## config.mk

```make
export PLATFORM = ihp-sg13g2
export DESIGN_NAME = wallace_acc
export DESIGN_NICKNAME = d
export VERILOG_FILES = /design/src/rtl/wallace_acc.sv
export SDC_FILE = /design/constraint.sdc
export NUM_CORES = 1
export LEC_CHECK = 0
export ABC_AREA = 1
export BUFFER_PORTS_ARGS = -buffer_cell sg13g2_buf_4
export CAP_MARGIN = 25
export CORE_ASPECT_RATIO = 0.75
export CORE_UTILIZATION = 62
export DETAILED_ROUTE_END_ITERATION = 6
export HOLD_SLACK_MARGIN = 0.05
export PLACE_DENSITY = 0.95
export SLEW_MARGIN = 30
export SYNTH_ARGS = -nofsm -noshare
export SYNTH_HDL_FRONTEND = slang
export SYNTH_SLANG_ARGS = --single-unit
```

## constraint.sdc

```tcl
create_clock -name clock -period 5 [get_ports clock]
set_clock_uncertainty 0.05 [all_clocks]
set_input_delay 1 -clock clock [delete_from_list [all_inputs] [get_ports clock]]
set_output_delay 1 -clock clock [all_outputs]
set_load 0.1 [all_outputs]
```

## src/rtl/wallace_acc.sv

```systemverilog
// Accumulation stage behind wallaceTree: sign-extends each 16-bit partial sum,
// accumulates a programmed number of beats and hands the result out on valid/ready.
module wallace_acc #(
  parameter int ACC_W = 32,
  parameter int LEN_W = 8
) (
  input  logic             clock,
  input  logic             reset,
  input  logic             io_start,
  input  logic [LEN_W-1:0] io_len,
  input  logic             io_in_valid,
  output logic             io_in_ready,
  input  logic [15:0]      io_in_data,
  output logic             io_out_valid,
  input  logic             io_out_ready,
  output logic [ACC_W-1:0] io_out_data,
  output logic             io_out_ovf,
  output logic             io_busy
);

  typedef enum logic [1:0] {
    IDLE = 2'd0,
    ACC  = 2'd1,
    OUT  = 2'd2
  } state_t;

  state_t                  state_q;
  state_t                  state_d;
  logic signed [ACC_W-1:0] acc_q;
  logic [LEN_W-1:0]        cnt_q;
  logic                    ovf_q;

  logic signed [ACC_W-1:0] addend;
  logic signed [ACC_W-1:0] sum;
  logic                    start_acc;
  logic                    beat_acc;

  function automatic logic signed [ACC_W-1:0] sext_beat(input logic [15:0] x);
    return {{(ACC_W-16){x[15]}}, x};
  endfunction

  // Two's complement overflow: operands agree in sign but the wrapped sum does not.
  function automatic logic add_ovf(input logic signed [ACC_W-1:0] a,
                                   input logic signed [ACC_W-1:0] b,
                                   input logic signed [ACC_W-1:0] s);
    return (a[ACC_W-1] == b[ACC_W-1]) && (s[ACC_W-1] != a[ACC_W-1]);
  endfunction

  assign addend    = sext_beat(io_in_data);
  assign sum       = acc_q + addend;
  assign start_acc = (state_q == IDLE) && io_start;
  assign beat_acc  = (state_q == ACC) && io_in_valid;

  always_comb begin
    state_d = state_q;
    case (state_q)
      IDLE: if (io_start) state_d = (io_len == '0) ? OUT : ACC;
      ACC:  if (io_in_valid && (cnt_q == LEN_W'(1))) state_d = OUT;
      OUT:  if (io_out_ready) state_d = IDLE;
      default: state_d = IDLE;
    endcase
  end

  always_ff @(posedge clock) begin
    if (!reset) begin
      state_q <= IDLE;
      acc_q   <= '0;
      cnt_q   <= '0;
      ovf_q   <= 1'b0;
    end else begin
      state_q <= state_d;
      if (start_acc) begin
        acc_q <= '0;
        ovf_q <= 1'b0;
        cnt_q <= io_len;
      end else if (beat_acc) begin
        acc_q <= sum;
        cnt_q <= cnt_q - LEN_W'(1);
        ovf_q <= ovf_q | add_ovf(acc_q, addend, sum);
      end
    end
  end

  assign io_in_ready  = (state_q == ACC);
  assign io_out_valid = (state_q == OUT);
  assign io_out_data  = acc_q;
  assign io_out_ovf   = ovf_q;
  assign io_busy      = (state_q != IDLE);

endmodule
```

==> results.json, run 1 <==
{
  "status": "finished clean",
  "path_max_fanout": 3,
  "min-delay-start": "io_out_ovf$_SDFFE_PP0P_",
  "antenna_found_initial": 0,
  "ctsHoldBuffers": 0,
  "dp.cells": 573,
  "root_buffer": "buf_4",
  "clk_latency_ps": 240,
  "max_freq_mhz": 360,
  "n_antenna_cell": 0,
  "grt_pass1_wl_mm": 19.0,
  "cp_common_cell": "nand2_2",
  "fin_crit_sh_pct": 55.5,
  "final_antenna_net_count": 0,
  "synth_comb_area_leader": "simple AND/OR/NAND/NOR gates",
  "tritoncts": "done",
  "fin_crit_ps": 2780,
  "cts_max_level": 3,
  "max-vdd-ir-drop_mv": 3.69,
  "clock_path_buffers": 2,
  "rows": 21,
  "post-place-ws_ps": 1990,
  "hold_ws_ps": 281,
  "grt.total_usage_pct": 9.11,
  "post-route-util_pct": 82.2,
  "grt_max_degree": 9,
  "clkSinkCount": 43,
  "synth_top_area_cell": "dfrbpq_1",
  "syn-cell-area_um2": 5890,
  "clk_pin_slew_worst_paths_ps": 60,
  "worstMarginPinSlew_ps": 299,
  "maxCapViolCount": 0,
  "worst_slack_ps": 2220,
  "drv_slew": 0,
  "synth_cell_types": 28,
  "die_w_um": 148,
  "drv_fanout": 0,
  "num_vias": 3266,
  "critPathKind": "input port to register",
  "drtIter0Drc": 153,
  "dp_hpwl_mm": 9.33,
  "hold_depth": 2,
  "end_kind": "register",
  "synth_flop_cell": "dfrbpq_1",
  "n_fill_cell": 379,
  "cp-start-kind": "input port",
  "min_to": "io_out_ovf$_SDFFE_PP0P_",
  "synthCells": 462,
  "wl_per_cell_um": 19.3,
  "crit_family": "simple AND/OR/NAND/NOR gates",
  "vias_per_cell": 5.56,
  "r2r-end": "io_out_data[30]$_SDFFE_PP0P_",
  "routabilityCongestion": 0.496,
  "die-area_um2": 17600,
  "fin_area_um2": 7290,
  "power_mw": 1.36,
  "fin_nets": 613,
  "cts_setup_buffers": 0,
  "num_io_pins": 65,
  "regToRegSetupSlack_ps": 2830,
  "netlist.area_leader.share_pct": 35.8,
  "synth-xor-area-share_pct": 11.3,
  "synth_warnings": 1,
  "slew_headroom_pct": 88.1,
  "max_stage_delay_ps": 160,
  "syn_area_per_cell_um2": 12.7,
  "power_density_nw_per_um2": 187,
  "critPathBufInv": 1,
  "routed_wl_mm": 11.4,
  "required_ps": 5060,
  "start_util_pct": 66.3,
  "cts_resized": 0,
  "ys_seq_elements": 43,
  "grt_overflow": 0,
  "rsz0062_at_grt": "false",
  "first_pass_iters": 4,
  "ys_top_cells_by_area": "dfrbpq_1 (36%), nand2_1 (9.0%), o21ai_1 (8.5%)",
  "core-area_um2": 8880,
  "drcViolationCount": 0,
  "setup_violations": 0,
  "synthMuxAreaShare_pct": 0,
  "cp_slowest_cell": "o21ai_1",
  "hp-class": "register to register",
  "place_area_um2": 7140,
  "n_tap_cell": 0,
  "numPortBuffers": 64,
  "power.leakage_nw": 151,
  "rr_worst_depth": 26,
  "grt_pass1_vias": 3296,
  "drive_gt1_share_pct": 18.2,
  "worstPathArrival_ps": 2840,
  "die_h_um": 119,
  "finalSetupTns_ps": 0,
  "numCtsBuffers": 9,
  "area_growth_pct": 23.8,
  "yosys.area_share.simple_pct": 28.0,
  "reg2reg_from": "io_out_data[0]$_SDFFE_PP0P_",
  "hold_viol": 0,
  "synth_compound_area_share_pct": 18.2,
  "stdcell_count": 587,
  "ys_seq_area_share_pct": 35.8
}
-- state kept, by name (all words and copies together), names as in the netlist --
signal	flops
io_out_data	32
cnt_q	8
state_q	2
io_out_ovf	1
-- cell type report --
class                           instances  area, um^2  share of cell area, %
Multi-Input combinational cell        357        3390                   46.5
Sequential cell                        43        2110                   28.9
Timing Repair Buffer                   84        1070                   14.7
Tie cell                               43         312                   4.28
Inverter                               46         252                   3.46
Clock buffer                            9         131                   1.79
Clock inverter                          5        27.2                  0.373
-- cell families after synthesis --
| group | Yosys count |
|---|---|
| AO/OA/AOI/OAI | 115 |
| XOR/XNOR | 46 |
| buffers and inverters | 61 |
| flip-flops | 43 |
| other | 1 |
| AND/OR/NAND/NOR | 196 |
-- power by group --
part           internal [mW]  total (mW)  switching, mW
registers              0.556       0.604         0.0485
clock network         0.0692       0.151         0.0817
logic                  0.194       0.606          0.412
-- synthesized netlist by cell type, types with 3 or more instances --
cell      number
nand2_1       73
buf_1         11
o21ai_1       55
nor2_1        39
xnor2_1       25
and2_1         3
buf_4          3
or2_2          3
or2_1          5
nand2b_1       6
nor4_1         3
inv_1         45
xor2_1        21
nand2_2       28
nand3_1       16
a21oi_1       51
nor3_1         3
dfrbpq_1      43
a22oi_1        4
nor2b_1       14
-- placed cells by master, fill, tap and decap left out, types with 5 or more instances in the layout --
cell type,count
dfrbpq_1,43
nand2_1,73
a21oi_1,51
nand2b_1,6
o21ai_1,55
nand3_1,16
nor2_1,39
nor2b_1,14
xnor2_1,25
buf_1,20
buf_4,73
inv_1,50
or2_1,5
tiehi,43
nand2_2,28
xor2_1,21
-- metal layers --
layer	wire length, um	global-route usage, %	up-vias	part of all wire, %
Metal1	-	-	1728	-
Metal2	6020	23.9	1442	53
Metal3	4810	13.6	94	42
Metal4	525	0.292	2	4.6
Metal5	3	0	-	0.026
-- worst max path at each step --
stage	from	end	slack (ps)	cells after the start
detailed placement	io_in_data[0]	io_out_data[30]$_SDFFE_PP0P_	1990	27
finish	io_in_data[0]	io_out_data[30]$_SDFFE_PP0P_	2220	27
floorplan	io_in_data[0]	io_out_data[28]$_SDFFE_PP0P_	2280	26
CTS	io_in_data[0]	io_out_data[30]$_SDFFE_PP0P_	2240	27
global placement	io_in_data[0]	io_out_data[28]$_SDFFE_PP0P_	2090	27
global route	io_in_data[0]	io_out_data[30]$_SDFFE_PP0P_	2040	27
-- worst reg2reg max path, delay by kind of cell (launching register included) --
family	cells	stage delay, ps
flops	1	230
xor+xnor	1	90
simple gates	23	1490
compound gates	2	230
Note: power is estimated with default switching activity, not from simulation.
==> run 2, diff against run 1 <==
Settings changed: CORE_UTILIZATION 62 to 52, PLACE_DENSITY 0.95 to 0.88.
Clock period 5 ns to 2.5 ns, I/O delays scaled along.
==> run 2 against run 1 <==
Worst setup slack got worse by 2000 ps. Critical path depth stayed put. Routed wire length is 0.96% higher. Worst hold slack got worse by 23 ps. Via count is essentially flat. Largest power group is now registers. Die area is 14% higher. Critical endpoint is now io_out_data[28]$_SDFFE_PP0P_. First-iteration DRC count is 1.3% higher. Cell area up 0.20%. Cell count increased by 0.34%.
==> results.json, run 2 (synthesized netlist as in run 1, its figures left out) <==
{
  "dp_hpwl_mm": 9.47,
  "max_freq_mhz": 437,
  "hp-class": "register to register",
  "clk_latency_ps": 230,
  "required_ps": 2570,
  "power_mw": 2.71,
  "hold_viol": 0,
  "power.leakage_nw": 276,
  "numPortBuffers": 64,
  "final_antenna_net_count": 0,
  "largest_register_ffs": 32,
  "drtIter0Drc": 155,
  "wl_per_cell_um": 19.5,
  "area_growth_pct": 24.1,
  "start_util_pct": 53.0,
  "worstPathArrival_ps": 2350,
  "grt.total_usage_pct": 7.92,
  "fin_crit_sh_pct": 91.5,
  "path_max_fanout": 3,
  "grt_pass1_wl_mm": 18.7,
  "vias_per_cell": 5.54,
  "max-vdd-ir-drop_mv": 4.12,
  "fin_nets": 615,
  "root_buffer": "buf_4",
  "cts_resized": 0,
  "num_vias": 3263,
  "grt_overflow": 0,
  "power_density_nw_per_um2": 371,
  "n_tap_cell": 0,
  "clk_pin_slew_worst_paths_ps": 50,
  "drv_slew": 0,
  "ctsHoldBuffers": 0,
  "finalSetupTns_ps": 0,
  "drcViolationCount": 0,
  "cts_setup_buffers": 0,
  "status": "finished clean",
  "routabilityCongestion": 0.483,
  "die-area_um2": 20100,
  "antenna_found_initial": 0,
  "slew_headroom_pct": 87.6,
  "fin_crit_ps": 2290,
  "setup_violations": 0,
  "clock_path_buffers": 2,
  "grt_max_degree": 9,
  "rows": 24,
  "maxCapViolCount": 0,
  "rsz0062_at_grt": "false",
  "worstMarginPinSlew_ps": 312,
  "routed_wl_mm": 11.5,
  "end_kind": "register",
  "grt_pass1_vias": 3204,
  "drive_gt1_share_pct": 18.2,
  "critPathKind": "input port to register",
  "core-area_um2": 11100,
  "cp-start-kind": "input port",
  "final_cell_mix": "nand2_1 (73), buf_4 (73), o21ai_1 (55), a21oi_1 (51), inv_1 (50)",
  "n_antenna_cell": 0,
  "tritoncts": "done",
  "num_io_pins": 65,
  "drv_fanout": 0,
  "die_h_um": 127,
  "first_pass_iters": 4,
  "die_w_um": 158,
  "clkSinkCount": 43,
  "cts_max_level": 3,
  "numCtsBuffers": 9
}
==> run 2: changes by cell type in the layout (fill, tap and decap cells not counted), sizes merged <==
| cell | before | now |
|---|---|---|
| buf | 93 | 95 |
==> run 2: power by group <==
| group | switching [mW] | internal (mW) |
|---|---|---|
| Combinational | 0.816 | 0.390 |
| Sequential | 0.0963 | 1.11 |
| Clock | 0.162 | 0.138 |
| Total | 1.07 | 1.64 |
==> run 2: stage by stage <==
step	area (um^2)	hold slack [ps]	setup slack, ps	std cells	util [%]
after global placement	7150	244	78.3	575	64.4
after floorplan	6190	238	242	504	-
final	7310	258	211	589	65.8
after detailed placement	7150	252	8.23	575	64.4
after CTS	7310	267	259	589	65.8
after global routing	7310	283	59.0	589	65.8
==> run 2: layout make-up <==
class	count	area, um^2
multi-input combinational	357	3390
clock buffer	9	131
timing repair buffer	86	1090
sequential	43	2110
tie	43	312
inverter	46	252
clock inverter	5	27.2
fill	596	3800
==> run 2: path summary, 6_finish.rpt <==
check / start / endpoint / slack, ps / cells after the start
max: io_in_data[0] / io_out_data[28]$_SDFFE_PP0P_ / 210 / 27
max reg2reg: io_out_data[0]$_SDFFE_PP0P_ / io_out_data[28]$_SDFFE_PP0P_ / 320 / 26
min: io_out_ovf$_SDFFE_PP0P_ / io_out_ovf$_SDFFE_PP0P_ / 260 / 2
min reg2reg: io_out_ovf$_SDFFE_PP0P_ / io_out_ovf$_SDFFE_PP0P_ / 260 / 2
==> run 2: worst max-delay path, stage by stage <==
cell	delay, ps
buf_4	70
nand2_2	70
o21ai_1	180
nand2_2	90
nand3_1	70
nand3_1	100
nand2b_2	50
nand3_1	80
nand2_2	60
nand2_2	50
nand2_2	40
nand2_2	50
nand2_2	40
nand3_1	110
nand2_2	60
nand3_1	90
nand2_2	70
nand2_2	50
nand2_2	50
nand2_2	50
nand2_2	50
nand2_2	50
nand2_2	60
nand2_2	60
nand2_2	40
xnor2_1	100
a21oi_2	70
==> run 2: metal layers <==
layer | global-route usage [%] | routed length (um) | vias to the layer above
Metal1 | - | - | 1735
Metal2 | 20.0 | 6200 | 1440
Metal3 | 12.4 | 4920 | 85
Metal4 | 0.0914 | 320 | 3
Metal5 | 0 | 24 | -
==> run 3, diff against run 2 <==
Settings changed: GPL_TIMING_DRIVEN set to 0.
==> run 3 against run 2 <==
Global-route usage rose by 0.35 points. Count of clock-buffer cells in the layout unchanged. Worst setup slack worse by 18 ps. Via count grew 0.31%. Cell count increased by 1.4%. Die area did not move. Non-clock buffer count grew 8. Register-to-register slack worse by 40 ps. First-iteration DRC count grew 12%. Sequential cell count unchanged. Routed wire length rose by 4.2%. Fmax shrank 0.77%.
==> results.json, run 3 (synthesized netlist as in run 1, its figures left out) <==
{
  "status": "finished clean",
  "gr-usage-metal4_pct": 0,
  "power.leakage_nw": 272,
  "grt.total_usage_pct": 8.27,
  "n_tap_cell": 0,
  "die-area_um2": 20100,
  "critPathBufInv": 1,
  "routabilityCongestion": 0.490,
  "fin_nets": 623,
  "antenna_found_initial": 0,
  "setup_violations": 0,
  "core-area_um2": 11100,
  "fin_crit_sh_pct": 92.2,
  "hold_ws_ps": 262,
  "die_w_um": 158,
  "n_antenna_cell": 0,
  "required_ps": 2550,
  "fin_crit_ps": 2310,
  "num_vias": 3273,
  "wl_per_cell_um": 20.0,
  "rr_worst_depth": 28,
  "clk_latency_ps": 240,
  "routed_wl_mm": 11.9,
  "mostFrequentLayoutCell": "buf_4",
  "drive_gt1_share_pct": 18.4,
  "tritoncts": "done",
  "grt_max_degree": 9,
  "power_density_nw_per_um2": 371,
  "crit_family": "simple AND/OR/NAND/NOR gates",
  "n_fill_cell": 610,
  "startpoint": "io_in_data[0]",
  "cp-start-kind": "input port",
  "vias_per_cell": 5.48,
  "numPortBuffers": 63,
  "drv_fanout": 0,
  "final_antenna_net_count": 0,
  "post-route-util_pct": 66.5,
  "largest_register_ffs": 32,
  "max_stage_delay_ps": 180,
  "drcViolationCount": 0,
  "dp_hpwl_mm": 9.84,
  "min-delay-start": "io_out_ovf$_SDFFE_PP0P_",
  "clk_pin_slew_worst_paths_ps": 50,
  "grt_overflow": 0,
  "drtIter0Drc": 173,
  "critPathKind": "input port to register",
  "stdcell_count": 597,
  "slew_headroom_pct": 89.8,
  "max_freq_mhz": 434,
  "max-vdd-ir-drop_mv": 4.73,
  "ctsHoldBuffers": 0,
  "cp_slowest_cell": "o21ai_1",
  "root_buffer": "buf_4",
  "start_util_pct": 53.0,
  "clock_path_buffers": 2,
  "cts_max_level": 3,
  "hold_viol": 0,
  "maxCapViolCount": 0,
  "clkSinkCount": 43,
  "hp-class": "register to register",
  "worstMarginPinSlew_ps": 255,
  "first_pass_iters": 4,
  "rows": 24,
  "grt_pass1_vias": 3373,
  "min_to": "io_out_ovf$_SDFFE_PP0P_",
  "final_cell_mix": "buf_4 (75), nand2_1 (73), o21ai_1 (55), a21oi_1 (51), inv_1 (50)",
  "drv_slew": 0,
  "cts_resized": 0,
  "r2r-end": "io_out_data[31]$_SDFFE_PP0P_",
  "top_usage_layer": "Metal2",
  "use_metal2_pct": 21.4,
  "numCtsBuffers": 9,
  "grt_pass1_wl_mm": 19.5,
  "hold_depth": 2,
  "area_growth_pct": 25.4,
  "metal3_usage_pct": 12.7,
  "die_h_um": 127,
  "reg2reg_from": "io_out_data[1]$_SDFFE_PP0P_",
  "dp.cells": 583,
  "end_kind": "register",
  "num_io_pins": 65,
  "cp_common_cell": "nand2_2",
  "cts_setup_buffers": 0,
  "rsz0062_at_grt": "false",
  "worstPathArrival_ps": 2360,
  "path_max_fanout": 3,
  "regToRegSetupSlack_ps": 280
}
==> run 3: cell count changes in the layout (fill, tap and decap cells not counted) <==
cell,before,now
buf_2,0,1
buf_4,73,75
buf_1,22,27
==> run 3: cell type report <==
cell class	count	area [um^2]	share of cell area (%)
Multi-Input combinational cell	357	3390	45.9
Buffer	15	132	1.79
Sequential cell	43	2110	28.5
Timing Repair Buffer	79	1030	14.0
Clock inverter	5	27.2	0.369
Inverter	46	252	3.42
Clock buffer	9	131	1.77
Tie cell	43	312	4.23
==> run 3: through the flow <==
step	TNS (ps)	power (mW)	instance area, um^2	worst slack, ps
after global routing	0	2.89	7380	17.8
after floorplan	0	2.11	6190	242
final	0	2.74	7380	194
after global placement	0	2.38	7110	69.1
after detailed placement	-68.1	2.44	7220	-31.2
after CTS	0	2.75	7380	218
==> run 3: per-layer routing <==
metal   share of wire (%)  routed length [um]
Metal5                  0                   0
Metal3                 43                5120
Metal2                 55                6600
Metal4                1.8                 215
==> run 3: power by group <==
group	internal, mW	switching (mW)
Sequential	1.11	0.0961
Combinational	0.402	0.827
Clock	0.138	0.167
==> run 3: worst max path at each step <==
stage	endpoint	depth (start not counted)	slack [ps]
2_1_floorplan	io_out_data[28]$_SDFFE_PP0P_	26	240
3_3_place_gp	io_out_data[28]$_SDFFE_PP0P_	27	70
3_5_place_dp	io_out_data[31]$_SDFFE_PP0P_	29	-30
4_1_cts	io_out_data[30]$_SDFFE_PP0P_	27	220
5_1_grt	io_out_data[31]$_SDFFE_PP0P_	29	20
6_report	io_out_data[30]$_SDFFE_PP0P_	27	190
==> run 3: tightest hold or removal path: cells and delay by family, from the launching register on <==
| family | cells | cell delay, ps |
|---|---|---|
| DFF | 1 | 190 |
| AOI/OAI and AO/OA | 1 | 50 |
| buffers and inverters | 1 | 40 |
